## config.mk

```make
export PLATFORM = asap7
export DESIGN_NAME = branch_predictor
export DESIGN_NICKNAME = d
export VERILOG_FILES = /design/src/rtl/branch_predictor.sv
export SDC_FILE = /design/constraint.sdc
export NUM_CORES = 2
export LEC_CHECK = 0
export BUFFER_PORTS_ARGS = -buffer_cell BUFx2_ASAP7_75t_R
export CORE_UTILIZATION = 58
export CORNER = BC
export CTS_BUF_LIST = BUFx4_ASAP7_75t_R BUFx8_ASAP7_75t_R
export CTS_CLUSTER_SIZE = 28
export DETAILED_ROUTE_END_ITERATION = 10
export HOLD_SLACK_MARGIN = 10.0
export PLACE_DENSITY = 0.89
export SLEW_MARGIN = 20
export SYNTH_ARGS = -nofsm -noshare
export SYNTH_HDL_FRONTEND = slang
export SYNTH_SLANG_ARGS = --single-unit
```

## constraint.sdc

```tcl
# times in ps, capacitances in fF
create_clock -name CLK -period 325 [get_ports CLK]
set_clock_uncertainty 5 [all_clocks]
set_input_delay 16.25 -clock CLK [delete_from_list [all_inputs] [get_ports CLK]]
set_output_delay 16.25 -clock CLK [all_outputs]
set_load 0.5 [all_outputs]
```

## src/rtl/branch_predictor.sv

```systemverilog
// Dynamic 2-bit branch predictor with a direct-mapped branch target buffer.
// Fetch lookup is combinational; resolved branches train the table and report mispredicts.
module branch_predictor #(
   parameter int ENTRIES = 16,
   parameter int IDX_W   = $clog2(ENTRIES),
   parameter int STAT_W  = 16
) (
   input  logic              CLK,
   input  logic              nRST,
   input  logic [31:0]       if_pc,
   output logic              pred_taken,
   output logic [31:0]       pred_target,
   input  logic              ex_branch,
   input  logic [31:0]       ex_pc,
   input  logic              ex_taken,
   input  logic [31:0]       ex_target,
   input  logic              ex_pred_taken,
   input  logic [31:0]       ex_pred_target,
   input  logic              ex_stall,
   output logic              npc_change,
   output logic [31:0]       npc_correct,
   output logic [STAT_W-1:0] branch_count,
   output logic [STAT_W-1:0] mispred_count
);

   localparam int TAG_W = 32 - IDX_W - 2;

   logic             valid  [ENTRIES];
   logic [TAG_W-1:0] tag    [ENTRIES];
   logic [29:0]      target [ENTRIES];
   logic [1:0]       ctr    [ENTRIES];

   logic [IDX_W-1:0] if_idx;
   logic [IDX_W-1:0] ex_idx;
   logic             if_hit;
   logic             ex_hit;
   logic             commit;
   logic             mispred;

   assign if_idx = if_pc[IDX_W+1:2];
   assign ex_idx = ex_pc[IDX_W+1:2];
   assign if_hit = valid[if_idx] && (tag[if_idx] == if_pc[31:IDX_W+2]);
   assign ex_hit = valid[ex_idx] && (tag[ex_idx] == ex_pc[31:IDX_W+2]);

   assign pred_taken  = if_hit && ctr[if_idx][1];
   assign pred_target = pred_taken ? {target[if_idx], 2'b00} : if_pc + 32'd4;

   // A stalled branch is neither trained nor reported until it leaves the stall.
   assign commit      = ex_branch && !ex_stall;
   assign mispred     = (ex_taken != ex_pred_taken) ||
                        (ex_taken && ex_pred_taken && (ex_target != ex_pred_target));
   assign npc_change  = commit && mispred;
   assign npc_correct = ex_taken ? ex_target : ex_pc + 32'd4;

   always_ff @(posedge CLK or negedge nRST) begin
      if (!nRST) begin
         for (int i = 0; i < ENTRIES; i++) begin
            valid[i]  <= 1'b0;
            tag[i]    <= '0;
            target[i] <= '0;
            ctr[i]    <= 2'b01;
         end
      end else if (commit) begin
         if (ex_hit) begin
            if (ex_taken) begin
               if (ctr[ex_idx] != 2'b11) ctr[ex_idx] <= ctr[ex_idx] + 2'd1;
               target[ex_idx] <= ex_target[31:2];
            end else if (ctr[ex_idx] != 2'b00) begin
               ctr[ex_idx] <= ctr[ex_idx] - 2'd1;
            end
         end else if (ex_taken) begin
            // Not-taken misses never allocate, so only taken branches occupy entries.
            valid[ex_idx]  <= 1'b1;
            tag[ex_idx]    <= ex_pc[31:IDX_W+2];
            target[ex_idx] <= ex_target[31:2];
            ctr[ex_idx]    <= 2'b10;
         end
      end
   end

   always_ff @(posedge CLK or negedge nRST) begin
      if (!nRST) begin
         branch_count  <= '0;
         mispred_count <= '0;
      end else begin
         if (commit && (branch_count != '1)) branch_count <= branch_count + 1'b1;
         if (npc_change && (mispred_count != '1)) mispred_count <= mispred_count + 1'b1;
      end
   end

endmodule
```

Word-level counts from Yosys, hierarchy flattened
Index checks and enable logic that the tools add are counted.
{"block": "word_totals", "regBits": 976, "in_bits": 134, "output_inout_bits": 98, "word_cells": 148}
{"block": "classes", "n_addsub": 6, "magnitude_cmp": 3, "eq_ne": 8, "mux": 40, "bitwise": 7, "n_reduce_logical": 18}
{"op": "$bwmux 480", "n": 1}
{"op": "$bwmux 416", "n": 1}
{"op": "$mux 32", "n": 7}
{"op": "$bmux 26 s4", "n": 2}
{"op": "$mux 26", "n": 5}
{"op": "$bmux 30 s4", "n": 1}
{"op": "$demux 30 s4", "n": 1}
{"op": "$demux 26 s4", "n": 1}
{"op": "$mux 30", "n": 3}
{"op": "$add 32x3->32 const B", "n": 2}
{"op": "$bwmux 32", "n": 2}
{"op": "$eq 26x26->1", "n": 2}
{"op": "$add 16x1->16 const B", "n": 2}
{"op": "$ne 16x16->1 const B", "n": 2}
{"op": "$ne 32x32->1", "n": 1}
{"op": "$or 16x16->16", "n": 2}
{"op": "$and 16x16->16", "n": 1}
{"op": "$bmux 2 s4", "n": 2}
{"op": "$not 16->16", "n": 1}
{"op": "$ge 5x5->1 const B", "n": 2}
{"op": "$logic_and 1x1->1", "n": 10}
{"op": "$mux 2", "n": 5}
{"op": "$not 4->5", "n": 2}
{"op": "$bmux 1 s4", "n": 2}
{"op": "16 further kinds", "n": 22}

Depth between registers and ports, before layout
{"block": "depth", "ltp_word": 9, "ltp_mapped": 17}

Least setup slack after synthesis
Ideal clock, no wire load.
{"block": "synth_timing", "kind": "input to output", "from": "in ex_pc[3]", "to": "out npc_correct[31]", "arrival_time_ps": 344.6, "required_ps": 303.8, "path_slack_ps": -40.8, "stages": 14, "path_buffers": 4, "path_cell_list": "BUFx6f -> BUFx12f -> BUFx12f -> BUFx6f -> AND4x2 -> AND5x2 -> AND5x1 -> AND5x1 -> AND5x2 -> AND4x1 -> AND4x1 -> XNOR2x2 -> NAND2x1 -> OA21x2"}
{"block": "synth_between", "elab_chain_cells": 2}
{"element": "from (decl)", "line_no": "14", "rtl": "input logic [31:0] ex_pc,"}
{"element": "$add 32x3->32", "line_no": "53", "rtl": "assign npc_correct = ex_taken ? ex_target : ex_pc + 32'd4;"}
{"element": "$mux 32", "line_no": "53"}
{"element": "to (decl)", "line_no": "21", "rtl": "output logic [31:0] npc_correct,"}
No other way between the ends.

Worst setup path in the final report
{"block": "layout_timing", "from": "reg tag[157] (netlist name)", "to": "out pred_target[16]"}
{"block": "layout_between", "elab_chain_cells": 7}
{"element": "from (decl)", "line_no": "29", "rtl": "logic [TAG_W-1:0] tag [ENTRIES];"}
{"element": "from (signal, indexed assignment)", "line_no": "74", "rtl": "tag[ex_idx] <= ex_pc[31:IDX_W+2];"}
{"element": "$bmux 26 s4", "line_no": "42", "rtl": "assign if_hit = valid[if_idx] && (tag[if_idx] == if_pc[31:IDX_W+2]);"}
{"element": "$mux 26 (not written as such) (2 in a row)", "line_no": "42"}
{"element": "$eq 26x26->1", "line_no": "42"}
{"element": "$logic_and 1x1->1", "line_no": "42"}
{"element": "$logic_and 1x1->1", "line_no": "45", "rtl": "assign pred_taken = if_hit && ctr[if_idx][1];"}
{"element": "$mux 32", "line_no": "46", "rtl": "assign pred_target = pred_taken ? {target[if_idx], 2'b00} : if_pc + 32'd4;"}
{"element": "to (decl)", "line_no": "12", "rtl": "output logic [31:0] pred_target,"}
No other way between the ends. The select of a mux whose other input is x is not followed.

==> results.py <==
metrics = {
    "route": {
        "drt_wl_total_um": 35300,
        "remaining_drc_errors": 0,
        "ant_nets": 0,
        "drt_iter0_markers": 3648,
        "wl_m3_um": 16000,
        "via_count": 88106,
        "wl_m2_um": 7000,
        "viasPerCell": 9.27,
        "wl_m4_um": 8400,
        "drt_pass1_iterations": 6,
        "wire_per_inst_um": 3.71,
    },
    "timing": {
        "fmax_mhz": 2110,
        "min_period_ps": 473,
        "period_share_pct": 145,
        "drv_slew": 62,
        "finalSetupViolCount": 502,
        "tightest_slew_ps": 395,
        "fin_ws_ps": -148,
        "rsz0062_at_grt": "yes",
        "max_slew_margin_pct": -23.4,
        "hold_viol_final": 0,
    },
    "placement": {
        "gp_congestion": 0.709,
        "placed_area_mm2": 0.00104,
        "hpwl_um": 21100,
        "port-buffer-count": 231,
    },
    "critical_path": {
        "slowest_delay_ps": 47,
        "cp_max_fo": 6,
        "path_delay_family": "simple AND/OR/NAND/NOR gates",
        "path_buf_inv": 4,
        "r2r_slack_ps": -84,
        "crit_arrival_ps": 452,
        "critPathKind": "flip-flop to output port",
        "cpMaxStageDelayCell": "DFFASRHQNx1",
        "crit_start": "tag[157]$_DFFE_PN0P_",
        "r2r-end": "tag[248]$_DFFE_PN0P_",
        "worstPathRequired_ps": 304,
        "worst_setup_path_end_kind": "output port",
        "cp-start-kind": "flip-flop",
        "r2r-start": "tag[111]$_DFFE_PN0P_",
        "crit_path_cell_trace": "INVx1 -> OA211x2 -> OR3x1 -> BUFx3 -> AOI211x1 -> OR4x1 -> OR5x1 -> OR5x1 -> OR3x2 -> BUFx12f -> OR3x1 -> OA21x2 -> BUFx3",
        "r2r_cells": 15,
    },
    "cts": {
        "cts_tree": "done",
        "cts-buffers-inserted": 113,
        "clk_latency_ps": 89,
        "clock-sinks": 976,
        "htree_num_levels": 3,
        "clockBufferDepth": 3,
        "clk_pin_slew_ps": 14,
        "cts-root-buf": "BUFx8",
    },
    "yosys": {
        "yosys_warnings": 1,
        "postSynth.asyncResetShare_pct": 100,
        "synth_top_area_cell": "DFFASRHQNx1",
        "synth_area_um2": 911,
        "synthDistinctLibCells": 47,
        "synth_top_flop_cell": "DFFASRHQNx1",
        "avgSynthCellArea_um2": 0.131,
        "syn_inst": 6935,
        "ys_seq_area_share_pct": 40.6,
        "ys_top_cells_by_area": "DFFASRHQNx1 (41%), AO21x1 (10%), OA211x2 (7.1%)",
        "synth_top_area_share_pct": 40.6,
        "ys_ff_latch": 976,
    },
    "pwr": {
        "p_per_area_mw_per_mm2": 12700,
        "p_leak_uw": 0.708,
        "ir_worst_vdd_mv": 6.64,
        "finalPower_uw": 14300,
    },
    "layout": {
        "design_area_mm2": 0.00113,
        "n_fill_cell": 5407,
        "num-nets-final": 9190,
        "n_antenna_cell": 0,
        "drive_gt1_share_pct": 33.3,
        "area_growth_pct": 23.6,
    },
    "flow_run": {
        "drv_cap": 0,
    },
    "run_status": {
        "violations": "slew limit, setup timing",
        "outcome": "finished, violations left",
    },
    "hold_path": {
        "hold_path_end": "target[424]$_DFFE_PN0P_",
        "hold_start": "ex_target[6]",
        "hp-class": "primary input to flip-flop",
        "min_delay_path_depth": 6,
    },
    "floorplanning": {
        "die_w_um": 41.6,
        "io_pins": 232,
        "start_util_pct": 58.4,
        "die_y_um": 41.6,
        "coreArea_mm2": 0.00156,
        "rows": 146,
        "die_area_mm2": 0.00173,
    },
    "grt": {
        "grt_first_pass_wirelength_um": 47400,
        "grtUsageTotal_pct": 22.3,
        "grt_start_max_net_pins": 104,
        "grt-ovfl-total": 0,
        "grt_pass1_vias": 75647,
    },
}
==> cell usage after synthesis (2+ instances only) <==
cell         number
BUFx12f           4
OR4x1            94
AOI211x1         13
AO221x1          11
AO22x1           25
NOR3x1           20
OR5x1            16
AOI21x1         209
OA22x2            5
NOR2x1          617
XOR2x2           27
OAI22x1           8
OAI21x1          85
OA21x2          104
INVx2             3
AND3x1          479
AO33x2            3
AO31x2           21
DFFASRHQNx1     976
AOI22x1          15
OA33x2            7
OA211x2         552
AO222x2           2
NAND2x2          13
AO21x1         1048
NAND3x1          29
NAND2x1         572
AND2x2          151
OA31x2            7
AO32x1           14
OR2x2            82
XNOR2x2          83
BUFx3            52
BUFx6f            9
AND5x1           28
AND5x2            3
OR3x1           263
AND4x1           55
INVx1           602
AND2x4            2
BUFx4f            4
AO211x2           6
BUFx2           612
==> stage by stage <==
stage | hold WS (ps) | setup TNS, ps | cells | setup WS, ps | util, %
floorplan | -14.5 | -6178 | 7910 | -17.4 | -
global placement | 22.0 | -30692 | 8886 | -85.0 | 66.5
detailed placement | 18.8 | -31895 | 8886 | -87.5 | 66.5
CTS | 10.2 | -25741 | 9466 | -134 | 71.3
global route | 15.6 | -34003 | 9509 | -144 | 72.1
finish | 18.0 | -35364 | 9509 | -148 | 72.1
==> routing by layer <==
metal | part of all wire, % | track usage [%] | up-vias
M6 | 0.73 | 0.0497 | 27
M4 | 24 | 12.1 | 3193
M5 | 9.9 | 12.2 | 316
M3 | 46 | 43.3 | 13955
M7 | 0.11 | 0.165 | -
M1 | - | - | 26964
M2 | 20 | 43.1 | 43651
==> sequential cells by signal, indices dropped and copies added (netlist names) <==
signal / count
branch_count: 16
ctr: 32
mispred_count: 16
tag: 416
target: 480
valid: 16
==> worst max path at each step <==
stage	to	slack [ps]	cells past startpoint
floorplan	npc_correct[29]	-17	14
finish	pred_target[16]	-148	13
global route	pred_target[16]	-144	13
detailed placement	pred_target[16]	-88	14
CTS	pred_target[16]	-134	13
global placement	pred_target[16]	-85	14
==> final cells by class <==
type                    count  area, um2  share of cell area (%)
clock buffers             182       28.7                    2.55
clock inverters            21       2.30                   0.205
inverters                 605       26.6                    2.36
multi-input cells        4677        468                    41.6
flip-flops and latches    976        370                    32.9
well taps                 366       10.7                   0.948
tie cells                 976       42.7                    3.79
repair buffers           1706        177                    15.7
==> power by group <==
part | total [uW] | leakage [uW] | internal, uW | switching (uW)
Clock | 4080 | 0.0258 | 2270 | 1810
Combinational | 4500 | 0.565 | 2330 | 2170
Sequential | 5690 | 0.117 | 5000 | 687
Total | 14300 | 0.708 | 9600 | 4670
==> cells in the final DEF, fill, tap and decap left out, types with 85 or more instances in the layout <==
master	n
AND2x2	149
AND3x1	463
AO21x1	1046
AOI21x1	209
BUFx2	434
BUFx3	880
BUFx6f	294
BUFx8	141
DFFASRHQNx1	976
INVx1	598
NAND2x1	565
NOR2x1	615
OA211x2	552
OA21x2	104
OAI21x1	85
OR3x1	261
OR4x1	93
TIEHIx1	976
==> cells by family after synthesis <==
family / synth area share (%)
and+or+nand+nor: 24.2
DFF: 40.6
adders and majority gates: 0.0224
xor gates and xnor gates: 1.94
AOI/OAI and AO/OA: 24.6
buffers and inverters: 8.62
other: 0.00480
==> worst min-delay path: stages <==
cell and delay (ps):
BUFx2 11, BUFx2 15, BUFx2 13, BUFx3 13
BUFx2 27, AO21x1 22
==> timing repair <==
action	4_1_cts	5_1_grt
pin swaps	139	69
endpoints found under the setup margin	505	502
cloned	75	16
setup buffers	69	43
hold buffers	234	1
endpoints found under the hold margin	1612	1
gates resized for setup	315	175
Power figures use the tool's default switching activity.
